==> config.mk <==
export PLATFORM = ihp-sg13g2
export DESIGN_NAME = alu_muldiv
export DESIGN_NICKNAME = d
export VERILOG_FILES = /design/src/rtl/alu_muldiv.sv
export SDC_FILE = /design/constraint.sdc
export NUM_CORES = 1
export LEC_CHECK = 0
export ABC_AREA = 0
export BUFFER_PORTS_ARGS = -buffer_cell sg13g2_buf_2
export CAP_MARGIN = 5
export CELL_PAD_IN_SITES_DETAIL_PLACEMENT = 0
export CELL_PAD_IN_SITES_GLOBAL_PLACEMENT = 2
export CORE_ASPECT_RATIO = 2
export CORE_MARGIN = 22
export CORE_UTILIZATION = 30
export CTS_CLUSTER_SIZE = 8
export DETAILED_ROUTE_END_ITERATION = 10
export PLACE_DENSITY_LB_ADDON = 0.1
export SETUP_SLACK_MARGIN = 0.4
export SYNTH_ARGS = -nofsm -noshare
export SYNTH_HDL_FRONTEND = slang
export SYNTH_SLANG_ARGS = --single-unit
==> constraint.sdc <==
create_clock -name clk -period 10.5 [get_ports clk]
set_clock_uncertainty 0.1 [all_clocks]
set_input_delay 2.625 -clock clk [delete_from_list [all_inputs] [get_ports clk]]
set_output_delay 2.625 -clock clk [all_outputs]
set_load 0.02 [all_outputs]
==> src/rtl/alu_muldiv.sv <==
// EX-stage ALU with start/done handshake, iterative shift-add multiplier and
// restoring divider feeding HI/LO. Define ALU_DIV_EN to build the divider.
module alu_muldiv #(
    parameter int WIDTH = 32
) (
    input  logic             clk,
    input  logic             rst,
    input  logic             start,
    input  logic [3:0]       ALUcontrol,
    input  logic [WIDTH-1:0] A,
    input  logic [WIDTH-1:0] B,
    output logic [WIDTH-1:0] ALUresult,
    output logic             zero,
    output logic             overflow,
    output logic             div_by_zero,
    output logic             busy,
    output logic             done
);

    localparam int CW = $clog2(WIDTH);

    localparam logic [1:0] S_IDLE = 2'd0;
    localparam logic [1:0] S_MUL  = 2'd1;
    localparam logic [1:0] S_DIV  = 2'd2;
    localparam logic [1:0] S_DONE = 2'd3;

    localparam logic [3:0] OP_AND   = 4'b0000;
    localparam logic [3:0] OP_OR    = 4'b0001;
    localparam logic [3:0] OP_ADD   = 4'b0010;
    localparam logic [3:0] OP_XOR   = 4'b0011;
    localparam logic [3:0] OP_NOR   = 4'b0100;
    localparam logic [3:0] OP_SUB   = 4'b0110;
    localparam logic [3:0] OP_SLT   = 4'b0111;
    localparam logic [3:0] OP_SLTU  = 4'b1000;
    localparam logic [3:0] OP_MULT  = 4'b1001;
    localparam logic [3:0] OP_MULTU = 4'b1010;
    localparam logic [3:0] OP_DIV   = 4'b1011;
    localparam logic [3:0] OP_DIVU  = 4'b1100;
    localparam logic [3:0] OP_MFHI  = 4'b1101;
    localparam logic [3:0] OP_MFLO  = 4'b1110;

    logic [1:0]       state_q, state_d;
    logic [CW-1:0]    cnt_q, cnt_d;
    logic [WIDTH-1:0] work_hi_q, work_hi_d;
    logic [WIDTH-1:0] work_lo_q, work_lo_d;
    logic [WIDTH-1:0] opnd_q, opnd_d;
    logic             neg_lo_q, neg_lo_d;
    logic [WIDTH-1:0] hi_q, hi_d;
    logic [WIDTH-1:0] lo_q, lo_d;
    logic [WIDTH-1:0] result_q, result_d;
    logic             zero_q, zero_d;
    logic             ovf_q, ovf_d;
    logic             dbz_out_q, dbz_out_d;
`ifdef ALU_DIV_EN
    logic [WIDTH-1:0] dvd_q, dvd_d;
    logic             neg_hi_q, neg_hi_d;
    logic             dbz_q, dbz_d;
`endif

    logic [WIDTH-1:0] b_inv, add_res, sub_res, alu_res;
    logic             alu_ovf;
    logic             is_signed, a_neg, b_neg;
    logic [WIDTH-1:0] mag_a, mag_b;
    logic             last;

    // Single-cycle operations, evaluated directly on the live operands.
    always_comb begin
        b_inv   = ~B;
        add_res = A + B;
        sub_res = A + b_inv + WIDTH'(1);
        // NOTE: every always_comb output gets a default first so no path leaves it unassigned (no latch).
        alu_res = '0;
        alu_ovf = 1'b0;
        case (ALUcontrol)
            OP_AND:  alu_res = A & B;
            OP_OR:   alu_res = A | B;
            OP_XOR:  alu_res = A ^ B;
            OP_NOR:  alu_res = ~(A | B);
            OP_ADD: begin
                alu_res = add_res;
                alu_ovf = (A[WIDTH-1] == B[WIDTH-1]) && (add_res[WIDTH-1] != A[WIDTH-1]);
            end
            OP_SUB: begin
                alu_res = sub_res;
                alu_ovf = (A[WIDTH-1] == b_inv[WIDTH-1]) && (sub_res[WIDTH-1] != A[WIDTH-1]);
            end
            OP_SLT:  alu_res = {{(WIDTH-1){1'b0}}, ($signed(A) < $signed(B))};
            OP_SLTU: alu_res = {{(WIDTH-1){1'b0}}, (A < B)};
            OP_MFHI: alu_res = hi_q;
            OP_MFLO: alu_res = lo_q;
            OP_DIV, OP_DIVU: alu_res = '0;
            default: alu_res = '0;
        endcase

        is_signed = (ALUcontrol == OP_MULT) || (ALUcontrol == OP_DIV);
        a_neg     = is_signed && A[WIDTH-1];
        b_neg     = is_signed && B[WIDTH-1];
        mag_a     = a_neg ? -A : A;
        mag_b     = b_neg ? -B : B;
    end

    assign last = (cnt_q == CW'(WIDTH - 1));

    // Multiply step: {work_hi, work_lo} holds the running product over the
    // multiplier, shifted right one bit per cycle.
    logic [WIDTH:0]     mul_sum;
    logic [2*WIDTH-1:0] mul_p, mul_prod;

    always_comb begin
        mul_sum  = {1'b0, work_hi_q} + (work_lo_q[0] ? {1'b0, opnd_q} : '0);
        mul_p    = {mul_sum, work_lo_q[WIDTH-1:1]};
        mul_prod = neg_lo_q ? -mul_p : mul_p;
    end

`ifdef ALU_DIV_EN
    // Divide step: work_hi is the partial remainder, work_lo shifts the
    // dividend out and the quotient in.
    logic [WIDTH:0]   div_shift, div_trial;
    logic [WIDTH-1:0] div_r, div_q, div_quo, div_rem;

    always_comb begin
        div_shift = {work_hi_q, work_lo_q[WIDTH-1]};
        div_trial = div_shift - {1'b0, opnd_q};
        div_r     = div_trial[WIDTH] ? div_shift[WIDTH-1:0] : div_trial[WIDTH-1:0];
        div_q     = {work_lo_q[WIDTH-2:0], ~div_trial[WIDTH]};
        div_quo   = neg_lo_q ? -div_q : div_q;
        div_rem   = neg_hi_q ? -div_r : div_r;
    end
`endif

    always_comb begin
        state_d   = state_q;
        cnt_d     = cnt_q;
        work_hi_d = work_hi_q;
        work_lo_d = work_lo_q;
        opnd_d    = opnd_q;
        neg_lo_d  = neg_lo_q;
        hi_d      = hi_q;
        lo_d      = lo_q;
        result_d  = result_q;
        zero_d    = zero_q;
        ovf_d     = ovf_q;
        dbz_out_d = dbz_out_q;
`ifdef ALU_DIV_EN
        dvd_d     = dvd_q;
        neg_hi_d  = neg_hi_q;
        dbz_d     = dbz_q;
`endif
        case (state_q)
            S_MUL: begin
                work_hi_d = mul_p[2*WIDTH-1:WIDTH];
                work_lo_d = mul_p[WIDTH-1:0];
                cnt_d     = cnt_q + CW'(1);
                if (last) begin
                    hi_d      = mul_prod[2*WIDTH-1:WIDTH];
                    lo_d      = mul_prod[WIDTH-1:0];
                    result_d  = mul_prod[WIDTH-1:0];
                    zero_d    = (mul_prod[WIDTH-1:0] == '0);
                    ovf_d     = 1'b0;
                    dbz_out_d = 1'b0;
                    state_d   = S_DONE;
                end
            end
`ifdef ALU_DIV_EN
            S_DIV: begin
                work_hi_d = div_r;
                work_lo_d = div_q;
                cnt_d     = cnt_q + CW'(1);
                if (last) begin
                    hi_d      = dbz_q ? dvd_q : div_rem;
                    lo_d      = dbz_q ? '1 : div_quo;
                    result_d  = dbz_q ? '1 : div_quo;
                    zero_d    = !dbz_q && (div_quo == '0);
                    ovf_d     = 1'b0;
                    dbz_out_d = dbz_q;
                    state_d   = S_DONE;
                end
            end
`endif
            default: begin
                // IDLE and DONE both accept a new start since busy is low.
                state_d = S_IDLE;
                if (start) begin
                    case (ALUcontrol)
                        OP_MULT, OP_MULTU: begin
                            state_d   = S_MUL;
                            cnt_d     = '0;
                            work_hi_d = '0;
                            work_lo_d = mag_b;
                            opnd_d    = mag_a;
                            neg_lo_d  = a_neg ^ b_neg;
                        end
`ifdef ALU_DIV_EN
                        OP_DIV, OP_DIVU: begin
                            state_d   = S_DIV;
                            cnt_d     = '0;
                            work_hi_d = '0;
                            work_lo_d = mag_a;
                            opnd_d    = mag_b;
                            neg_lo_d  = a_neg ^ b_neg;
                            neg_hi_d  = a_neg;
                            dvd_d     = A;
                            dbz_d     = (B == '0);
                        end
`endif
                        default: begin
                            state_d   = S_DONE;
                            result_d  = alu_res;
                            zero_d    = (alu_res == '0);
                            ovf_d     = alu_ovf;
                            dbz_out_d = 1'b0;
                        end
                    endcase
                end
            end
        endcase
    end

    always_ff @(posedge clk) begin
        if (!rst) begin
            state_q   <= S_IDLE;
            cnt_q     <= '0;
            neg_lo_q  <= 1'b0;
            hi_q      <= '0;
            lo_q      <= '0;
            result_q  <= '0;
            zero_q    <= 1'b1;
            ovf_q     <= 1'b0;
            dbz_out_q <= 1'b0;
`ifdef ALU_DIV_EN
            neg_hi_q  <= 1'b0;
            dbz_q     <= 1'b0;
`endif
        end else begin
            // NOTE: non-blocking assignments so every flop samples pre-edge values.
            state_q   <= state_d;
            cnt_q     <= cnt_d;
            neg_lo_q  <= neg_lo_d;
            hi_q      <= hi_d;
            lo_q      <= lo_d;
            result_q  <= result_d;
            zero_q    <= zero_d;
            ovf_q     <= ovf_d;
            dbz_out_q <= dbz_out_d;
`ifdef ALU_DIV_EN
            neg_hi_q  <= neg_hi_d;
            dbz_q     <= dbz_d;
`endif
        end
    end

    // NOTE: datapath scratch registers are always loaded before use, so they carry no reset.
    always_ff @(posedge clk) begin
        work_hi_q <= work_hi_d;
        work_lo_q <= work_lo_d;
        opnd_q    <= opnd_d;
`ifdef ALU_DIV_EN
        dvd_q     <= dvd_d;
`endif
    end

    assign ALUresult   = result_q;
    assign zero        = zero_q;
    assign overflow    = ovf_q;
    assign div_by_zero = dbz_out_q;
    assign busy        = (state_q == S_MUL) || (state_q == S_DIV);
    assign done        = (state_q == S_DONE);

endmodule

==> results.py, run 1 <==
metrics = {
    "power_and_ir_drop": {
        "p_seq_share_pct": 46.2,
        "power.total_uw": 2880,
        "p_switching_uw": 908,
        "vdd_drop_max_uv": 2220,
        "clkPwrFrac_pct": 25.8,
        "internal_power_uw": 1970,
        "pwr-share-comb_pct": 28.0,
        "swShare_pct": 31.5,
        "p_per_area_mw_per_mm2": 77.1,
        "power_leakage_uw": 4.95,
    },
    "clocking": {
        "clkLatencyLatePin_ps": 270,
        "cts_buffers": 31,
        "cts-root-buf": "buf_16",
        "clkSinkCount": 202,
        "cts_resized": 0,
        "holdBufCountCts": 0,
        "cts_setup_buffers": 0,
        "cts_tree": "done",
        "htreeDepth": 2,
        "clockBufferDepth": 3,
        "clk_pin_slew_ps": 30,
    },
    "route": {
        "vias_per_cell": 6.74,
        "drtAntennaViolNets": 0,
        "via_count": 20700,
        "first_pass_iters": 5,
        "wl_per_cell_um": 39.8,
        "routed_wl_um": 122000,
        "drc": 0,
        "drt_iter0_drc": 1689,
    },
    "outcome": {
        "outcome": "finished clean",
    },
    "synth": {
        "synth_top_cells_by_area": "dfrbpq_1, o21ai_1, nand2_1",
        "avgSynthCellArea_um2": 12.1,
        "syn_inst": 2878,
        "synth_top_area_share_pct": 28.4,
        "ys_ff_latch": 202,
        "ys.flop_type": "dfrbpq_1",
        "synth_top_area_cell": "dfrbpq_1",
        "netlist_area_mm2": 0.0348,
        "synth_cell_type_count": 37,
        "seq_area_frac_synth_pct": 28.4,
        "yosys_warnings": 1,
    },
    "critical_path": {
        "rr_worst_depth": 18,
        "path_max_fanout": 8,
        "start_kind": "input pin",
        "cp.arrival_ps": 6610,
        "cp_data_required_time_ps": 10540,
        "endpoint_kind": "register",
        "criticalPathCategory": "input pin to register",
    },
    "placement": {
        "dp_cells": 3031,
        "place_congestion": 0.500,
        "numPortBuffers": 106,
        "hpwl_um": 103000,
    },
    "global_routing": {
        "grt_pass1_wl_um": 170000,
        "grt_usage_pct": 10.5,
        "grt_max_degree": 9,
        "gr-total-overflow": 0,
        "grt_pass1_vias": 19500,
        "antenna_found_initial": 1,
    },
    "sta": {
        "relSlewSlack_pct": 61.1,
        "fmaxAchievable_mhz": 152,
        "period_share_pct": 62.6,
        "worst_pin_slew_ps": 975,
        "rsz0062_at_grt": "no",
        "finalSetupTns_ps": 0,
        "slew_violations": 0,
        "drv_fanout": 0,
        "period_needed_ps": 6570,
        "finalSetupViolations": 0,
        "hold_violations": 0,
    },
    "min_path": {
        "min_path_cells": 2,
        "hp-class": "register to register",
    },
    "final_layout": {
        "area_delta_synth_final_pct": 7.45,
        "drive_gt1_share_pct": 5.22,
        "finalNetCount": 3135,
        "final_core_util_pct": 32.4,
        "diodes": 0,
        "final-instance-count-excl-fill": 3065,
    },
    "floorplanning": {
        "ioPinCount": 108,
        "fp-row-count": 127,
        "die_x_um": 285,
        "nWellTaps": 0,
        "coreArea_mm2": 0.115,
        "die_h_um": 526,
        "initial_core_util_pct": 30.2,
        "die-area_mm2": 0.150,
    },
    "run": {
        "cap_violations": 0,
    },
}
[kinds of logic after synthesis]
| family | share of synthesized area, % |
|---|---|
| AND/OR/NAND/NOR | 30.6 |
| AO/OA/AOI/OAI | 20.3 |
| buffers and inverters | 9.87 |
| XOR/XNOR | 9.80 |
| flip-flops | 28.4 |
| multiplexers | 0.990 |
| other | 0.0417 |
[cell type report]
cell class / instances / area (um^2)
clock buffer: 34 / 1540
timing repair buffer: 323 / 2540
fill: 8057 / 78000
sequential: 202 / 9900
tie: 203 / 1470
multi-input combinational: 2213 / 21500
inverter: 90 / 490
[synth_stat cells, drive strengths merged (41+ instances only)]
| cell type | number |
|---|---|
| a22oi | 86 |
| a21oi | 223 |
| nor3 | 86 |
| dfrbpq | 202 |
| inv | 90 |
| xnor2 | 138 |
| nor2b | 53 |
| nand3 | 123 |
| and2 | 60 |
| nand2b | 55 |
| xor2 | 97 |
| a221oi | 62 |
| nand2 | 355 |
| buf | 371 |
| a21o | 41 |
| nor2 | 342 |
| o21ai | 292 |
[routing by layer]
layer / global-route usage [%] / wire, um
Metal5: 0 / 85
Metal4: 1.17 / 8890
Metal3: 12.7 / 41500
Metal2: 30.2 / 71600
[sequential cells by signal, indices dropped and copies added, names as in the netlist]
| register | cells |
|---|---|
| ALUresult | 32 |
| cnt_q | 5 |
| hi_q | 32 |
| lo_q | 32 |
| neg_lo_q | 1 |
| opnd_q | 32 |
| overflow | 1 |
| state_q | 2 |
| work_hi_q | 32 |
| work_lo_q | 32 |
| zero | 1 |
[worst paths after layout]
path	endpoint	slack [ps]	start
setup / recovery	zero	3930	B[2]
hold / removal	opnd_q[22]	190	opnd_q[22]
setup reg to reg	hi_q[31]	5350	work_hi_q[0]
hold reg to reg	opnd_q[22]	190	opnd_q[22]
[stage by stage]
stage	hold WS, ps	setup WS [ps]	area (um^2)
after global routing	203	3680	37400
after detailed placement	184	3710	35900
after global placement	180	3760	35900
after CTS	191	4030	37400
final	188	3930	37400
after floorplan	161	4950	36300
[worst max-delay path, cell delays in order]
cell and delay [ps]:
buf_2 90, buf_1 180, a21o_1 150, a221oi_1 200, or4_1 240, a221oi_1 450, a21oi_1 250, nor2_1 120
a221oi_1 130, nor3_1 250, and3_1 230, nor3_1 60, nor3_1 120, xnor2_1 90, a221oi_1 300, and4_1 230
nand3_1 160, nor4_1 410, nand4_1 190, o21ai_1 120
[power groups by stage]
stage          Combinational, uW  Clock [uW]  Sequential (uW)
2_1_floorplan                675           0             1240
3_3_place_gp                 801           0             1340
3_5_place_dp                 803           0             1340
4_1_cts                      808         748             1330
5_1_grt                      899         777             1350
6_report                     808         745             1330
[placed cells by master, fill, tap and decap left out, drive strengths merged, types with 12 or more instances in the layout]
cell,instances
nor3,86
a22oi,86
nor2,342
inv,90
tiehi,202
or3,17
nand3b,13
a21oi,223
o21ai,292
nor4,30
a21o,41
and4,12
buf,357
nand2b,55
and2,60
nand3,123
nor2b,53
or2,40
a221oi,62
nand4,40
mux2,19
dfrbpq,202
and3,20
nand2,355
xor2,97
xnor2,138
Note: power is estimated with default switching activity, not from simulation.
==> run 2, diff against run 1 <==
==> constraint.sdc (replaced) <==
create_clock -name clk -period 5.9 [get_ports clk]
set_clock_uncertainty 0.1 [all_clocks]
set_input_delay 1.475 -clock clk [delete_from_list [all_inputs] [get_ports clk]]
set_output_delay 1.475 -clock clk [all_outputs]
set_load 0.02 [all_outputs]
==> run 2 against run 1 <==
Against the previous run:
- via count is 0.56% higher
- hold slack worse by 0.99 ps
- first-iteration DRC count is 7.8% lower
- final cell count is 0.52% higher
- non-clock buffer count is 16 higher
- critical path type unchanged
- highest routed layer is now Metal4
- critical path depth stayed put
- sequential power is 79% higher
- cell area is 0.35% higher
- utilization is 0.11 points higher
- power is 78% higher
- combinational power is 77% higher
==> results.py, run 2 (same netlist as run 1, synthesis figures left out) <==
metrics = {
    "sta": {
        "drv_fanout": 0,
        "hold_violations": 0,
        "finalSetupViolations": 0,
        "relSlewSlack_pct": 74.5,
        "worst_pin_slew_ps": 639,
        "fmaxAchievable_mhz": 193,
        "slew_violations": 0,
        "finalSetupTns_ps": 0,
        "period_needed_ps": 5180,
        "rsz0062_at_grt": "no",
        "period_share_pct": 87.9,
    },
    "global_routing": {
        "antenna_found_initial": 4,
        "gr-total-overflow": 0,
        "grt_pass1_vias": 19700,
        "grt_pass1_wl_um": 171000,
        "grt_use_metal3_pct": 12.7,
        "use_metal2_pct": 30.5,
        "busiest_layer": "Metal2",
        "grt_usage_pct": 10.6,
        "grt_max_degree": 9,
        "grt_use_metal4_pct": 0.947,
    },
    "route": {
        "routed_wl_um": 123000,
        "drt_iter0_drc": 1558,
        "drtAntennaViolNets": 0,
        "wl_per_cell_um": 39.8,
        "dr_wl_metal3_um": 42000,
        "vias_per_cell": 6.75,
        "metal2_length_um": 72200,
        "drc": 0,
        "wl_metal4_um": 8370,
        "first_pass_iters": 4,
        "via_count": 20800,
    },
    "clocking": {
        "cts-root-buf": "buf_16",
        "clkLatencyLatePin_ps": 270,
        "cts_setup_buffers": 0,
        "htreeDepth": 2,
        "clockBufferDepth": 3,
        "holdBufCountCts": 0,
        "cts_tree": "done",
        "clk_pin_slew_ps": 30,
        "cts_buffers": 31,
        "clkSinkCount": 202,
    },
    "placement": {
        "dp_cells": 3047,
        "place_congestion": 0.504,
        "hpwl_um": 104000,
        "numPortBuffers": 106,
    },
    "final_layout": {
        "finalNetCount": 3151,
        "final-instance-count-excl-fill": 3081,
        "n_fill_cell": 8037,
        "final_cell_mix": "nand2_1, nor2_1, o21ai_1",
        "area_delta_synth_final_pct": 7.83,
        "drive_gt1_share_pct": 5.32,
        "diodes": 0,
        "final_common_cell": "nand2_1",
        "multi_input_area_mm2": 0.0215,
        "ff_latch_area_mm2": 0.00990,
    },
    "critical_path": {
        "path_cells": "buf_2, buf_1, nor2b_1, nor2_1, o21ai_1, o21ai_1, a221oi_1, o21ai_1, a21oi_1, nor3_1, nor3_2, mux2_1, a221oi_1, o21ai_1, a21oi_1, and4_1, nand3_1, nor4_1, nand4_1, o21ai_1",
        "cp_data_required_time_ps": 5940,
        "endpoint_kind": "register",
        "crit_top_cell": "o21ai_1",
        "start_kind": "input pin",
        "criticalPathCategory": "input pin to register",
        "r2r-start": "work_lo_q[0]",
        "rr_worst_depth": 18,
        "cp_slowest_cell": "nor4_1",
        "cp.arrival_ps": 5220,
        "r2r_slack_ps": 1150,
        "path_max_fanout": 6,
        "slowest_delay_ps": 460,
        "crit_path_start": "B[3]",
    },
    "min_path": {
        "hp-class": "register to register",
        "min_path_cells": 2,
        "hp-start": "opnd_q[27]",
    },
    "floorplanning": {
        "die_x_um": 285,
        "nWellTaps": 0,
        "die_h_um": 526,
        "fp-row-count": 127,
        "initial_core_util_pct": 30.2,
        "ioPinCount": 108,
        "die-area_mm2": 0.150,
        "coreArea_mm2": 0.115,
    },
    "power_and_ir_drop": {
        "power.total_uw": 5120,
        "p_per_area_mw_per_mm2": 136,
        "vdd_drop_max_uv": 19700,
        "power_leakage_uw": 4.95,
    },
    "run": {
        "cap_violations": 0,
    },
    "outcome": {
        "outcome": "finished clean",
    },
}
==> run 2: cell count changes in the layout (fill, tap and decap cells not counted), sizes merged <==
cell  before  now
buf      357  373
==> run 2: final timing paths <==
check | to
setup / recovery | zero
hold / removal | opnd_q[27]
setup reg to reg | hi_q[31]
hold reg to reg | opnd_q[27]
==> run 2: area by class of cell <==
cell class              instances  area share, %
clock buffers                  34           4.11
tie cells                     203           3.93
repair buffers                339           7.08
multi-input cells            2213           57.2
flip-flops and latches        202           26.4
inverters                      90           1.31
==> run 2: power breakdown <==
part | internal, uW | switching [uW]
Clock | 838 | 475
Combinational | 514 | 911
Sequential | 2160 | 222
==> run 2: critical path, delay by kind of cell <==
family	cells	cell delay, ps
multiplexers	1	240
AO/OA/AOI/OAI	9	1620
AND/OR/NAND/NOR	8	1670
buffers and inverters	2	210
==> run 2: through the flow <==
stage	utilization (%)	setup slack [ps]	cell area, um^2	hold WS, ps
detailed placement	31.2	147	36000	179
finish	32.5	716	37500	187
floorplan	-	1500	36300	161
CTS	32.5	474	37500	187
global route	32.5	492	37500	212
global placement	31.2	116	36000	180
==> run 2: timing repair <==
item / in CTS / in global routing
setup endpoints to repair: 0 / 1
endpoints found under the hold margin: 0 / 0
resized for setup: 0 / 1
==> run 2: per-layer routing <==
metal   share of wire, %  up-vias
Metal3                34      796
Metal1                 -    10100
Metal5                 0        -
Metal4               6.8        0
Metal2                59     9940
==> run 3, diff against run 2 <==
==> constraint.sdc (replaced) <==
create_clock -name clk -period 6.4 [get_ports clk]
set_clock_uncertainty 0.1 [all_clocks]
set_input_delay 1.6 -clock clk [delete_from_list [all_inputs] [get_ports clk]]
set_output_delay 1.6 -clock clk [all_outputs]
set_load 0.02 [all_outputs]
==> run 3 against run 2 <==
Against the previous run:
- sequential share of layout area is essentially flat
- critical path depth did not move
- sequential cell count unchanged
- setup slack gained 360 ps
- critical endpoint unchanged
- utilization about the same
- clock power decreased by 8%
==> results.py, run 3 (same netlist as run 1, synthesis figures left out) <==
metrics = {
    "placement": {
        "place_congestion": 0.511,
        "hpwl_um": 104000,
        "placed_area_mm2": 0.0360,
        "numPortBuffers": 106,
        "post-place-ws_ps": 840,
    },
    "min_path": {
        "hp-start": "opnd_q[27]",
        "hp-class": "register to register",
    },
    "outcome": {
        "outcome": "finished clean",
    },
    "floorplanning": {
        "ioPinCount": 108,
        "nWellTaps": 0,
        "initial_core_util_pct": 30.2,
        "die-area_mm2": 0.150,
        "die_h_um": 526,
        "die_x_um": 285,
        "coreArea_mm2": 0.115,
        "fp-row-count": 127,
    },
    "sta": {
        "relSlewSlack_pct": 61.3,
        "rsz0062_at_grt": "no",
        "finalSetupTns_ps": 0,
        "fmaxAchievable_mhz": 188,
        "finalSetupViolations": 0,
        "slew_violations": 0,
        "hold_violations": 0,
        "period_share_pct": 83.2,
        "layout_setup_ws_ps": 1080,
        "worst_pin_slew_ps": 971,
        "drv_fanout": 0,
        "period_needed_ps": 5320,
    },
    "route": {
        "routed_wl_um": 122000,
        "drc": 0,
        "drt_iter0_drc": 1858,
        "via_count": 20800,
        "vias_per_cell": 6.74,
        "first_pass_iters": 5,
        "drtAntennaViolNets": 0,
        "wl_per_cell_um": 39.8,
    },
    "critical_path": {
        "cp.arrival_ps": 5360,
        "start_kind": "input pin",
        "endpoint_kind": "register",
        "r2r-start": "work_lo_q[0]",
        "crit_path_start": "A[3]",
        "criticalPathCategory": "input pin to register",
        "cp_data_required_time_ps": 6440,
        "path_max_fanout": 8,
    },
    "power_and_ir_drop": {
        "pwr-share-comb_pct": 28.0,
        "p_per_area_mw_per_mm2": 126,
        "internal_power_uw": 3230,
        "swShare_pct": 31.4,
        "p_seq_share_pct": 46.2,
        "vdd_drop_max_uv": 2930,
        "power_leakage_uw": 4.94,
        "p_switching_uw": 1480,
        "clkPwrFrac_pct": 25.8,
    },
    "final_layout": {
        "drive_gt1_share_pct": 5.30,
        "final_core_util_pct": 32.5,
        "final_common_cell": "nand2_1",
        "area_delta_synth_final_pct": 7.73,
        "finalNetCount": 3147,
        "n_fill_cell": 8054,
        "final_area_mm2": 0.0375,
        "final_cell_mix": "nand2_1, nor2_1, o21ai_1",
    },
    "clocking": {
        "cts_buffers": 31,
        "cts_setup_buffers": 0,
        "holdBufCountCts": 0,
        "clkLatencyLatePin_ps": 270,
        "clk_pin_slew_ps": 30,
        "cts_resized": 0,
        "cts_tree": "done",
        "clkSinkCount": 202,
        "cts-root-buf": "buf_16",
        "clockBufferDepth": 3,
        "htreeDepth": 2,
    },
    "global_routing": {
        "grt_pass1_vias": 19400,
        "gr-total-overflow": 0,
        "antenna_found_initial": 1,
        "grt_pass1_wl_um": 170000,
        "grt_usage_pct": 10.5,
        "grt_max_degree": 9,
    },
    "run": {
        "cap_violations": 0,
    },
}
==> run 3: changes by cell type in the layout (fill, tap and decap cells not counted) <==
cell	previous run	this run
nor4_2	5	4
buf_1	230	226
antennanp	0	1
nor4_1	25	26
==> run 3: per-layer routing <==
metal   wire length, um  vias to the layer above  track usage [%]  part of all wire [%]
Metal4             9380                       14             1.10                   7.7
Metal2            71300                     9888             30.3                    58
Metal1                -                    10000                -                     -
Metal5               60                        -                0                 0.049
Metal3            41700                      841             12.6                    34
==> run 3: metrics by stage <==
step,instances,power (uW),hold slack [ps]
floorplan,3079,3140,161
global placement,3043,3520,178
detailed placement,3043,3520,182
CTS,3077,4740,189
global route,3077,4960,213
finish,3078,4720,189
==> run 3: power groups by stage <==
stage | logic, uW | clock network (uW) | registers [uW]
floorplan | 1110 | 0 | 2030
global placement | 1320 | 0 | 2200
detailed placement | 1320 | 0 | 2200
CTS | 1330 | 1220 | 2180
global route | 1470 | 1270 | 2210
finish | 1320 | 1220 | 2180
==> run 3: final timing paths <==
kind / to / slack (ps) / depth (start not counted)
worst max-delay path: zero / 1080 / 20
worst min-delay path: opnd_q[27] / 190 / 2
worst max register to register: hi_q[31] / 1470 / 22
worst min register to register: opnd_q[27] / 190 / 2
==> run 3: final cells by class <==
| class | count | area, um^2 | share of cell area [%] |
|---|---|---|---|
| repair buffers | 335 | 2630 | 7.01 |
| flip-flops and latches | 202 | 9900 | 26.4 |
| clock buffers | 34 | 1540 | 4.11 |
| tie cells | 203 | 1470 | 3.93 |
| multi-input cells | 2213 | 21500 | 57.2 |
| inverters | 90 | 490 | 1.31 |
| diodes | 1 | 5.44 | 0.0145 |
==> run 3: critical path: stages <==
cell and delay, ps:
buf_2 60, buf_1 150, or2_1 120, a21oi_1 150, or4_1 230, a221oi_1 380
a21oi_1 220, nor2_1 120, a221oi_1 130, nor3_1 260, and3_1 220, nor3_1 60
nor3_1 120, xnor2_1 90, a221oi_1 340, and4_1 240, nand3_1 170, nor4_1 390
nand4_1 180, o21ai_1 110
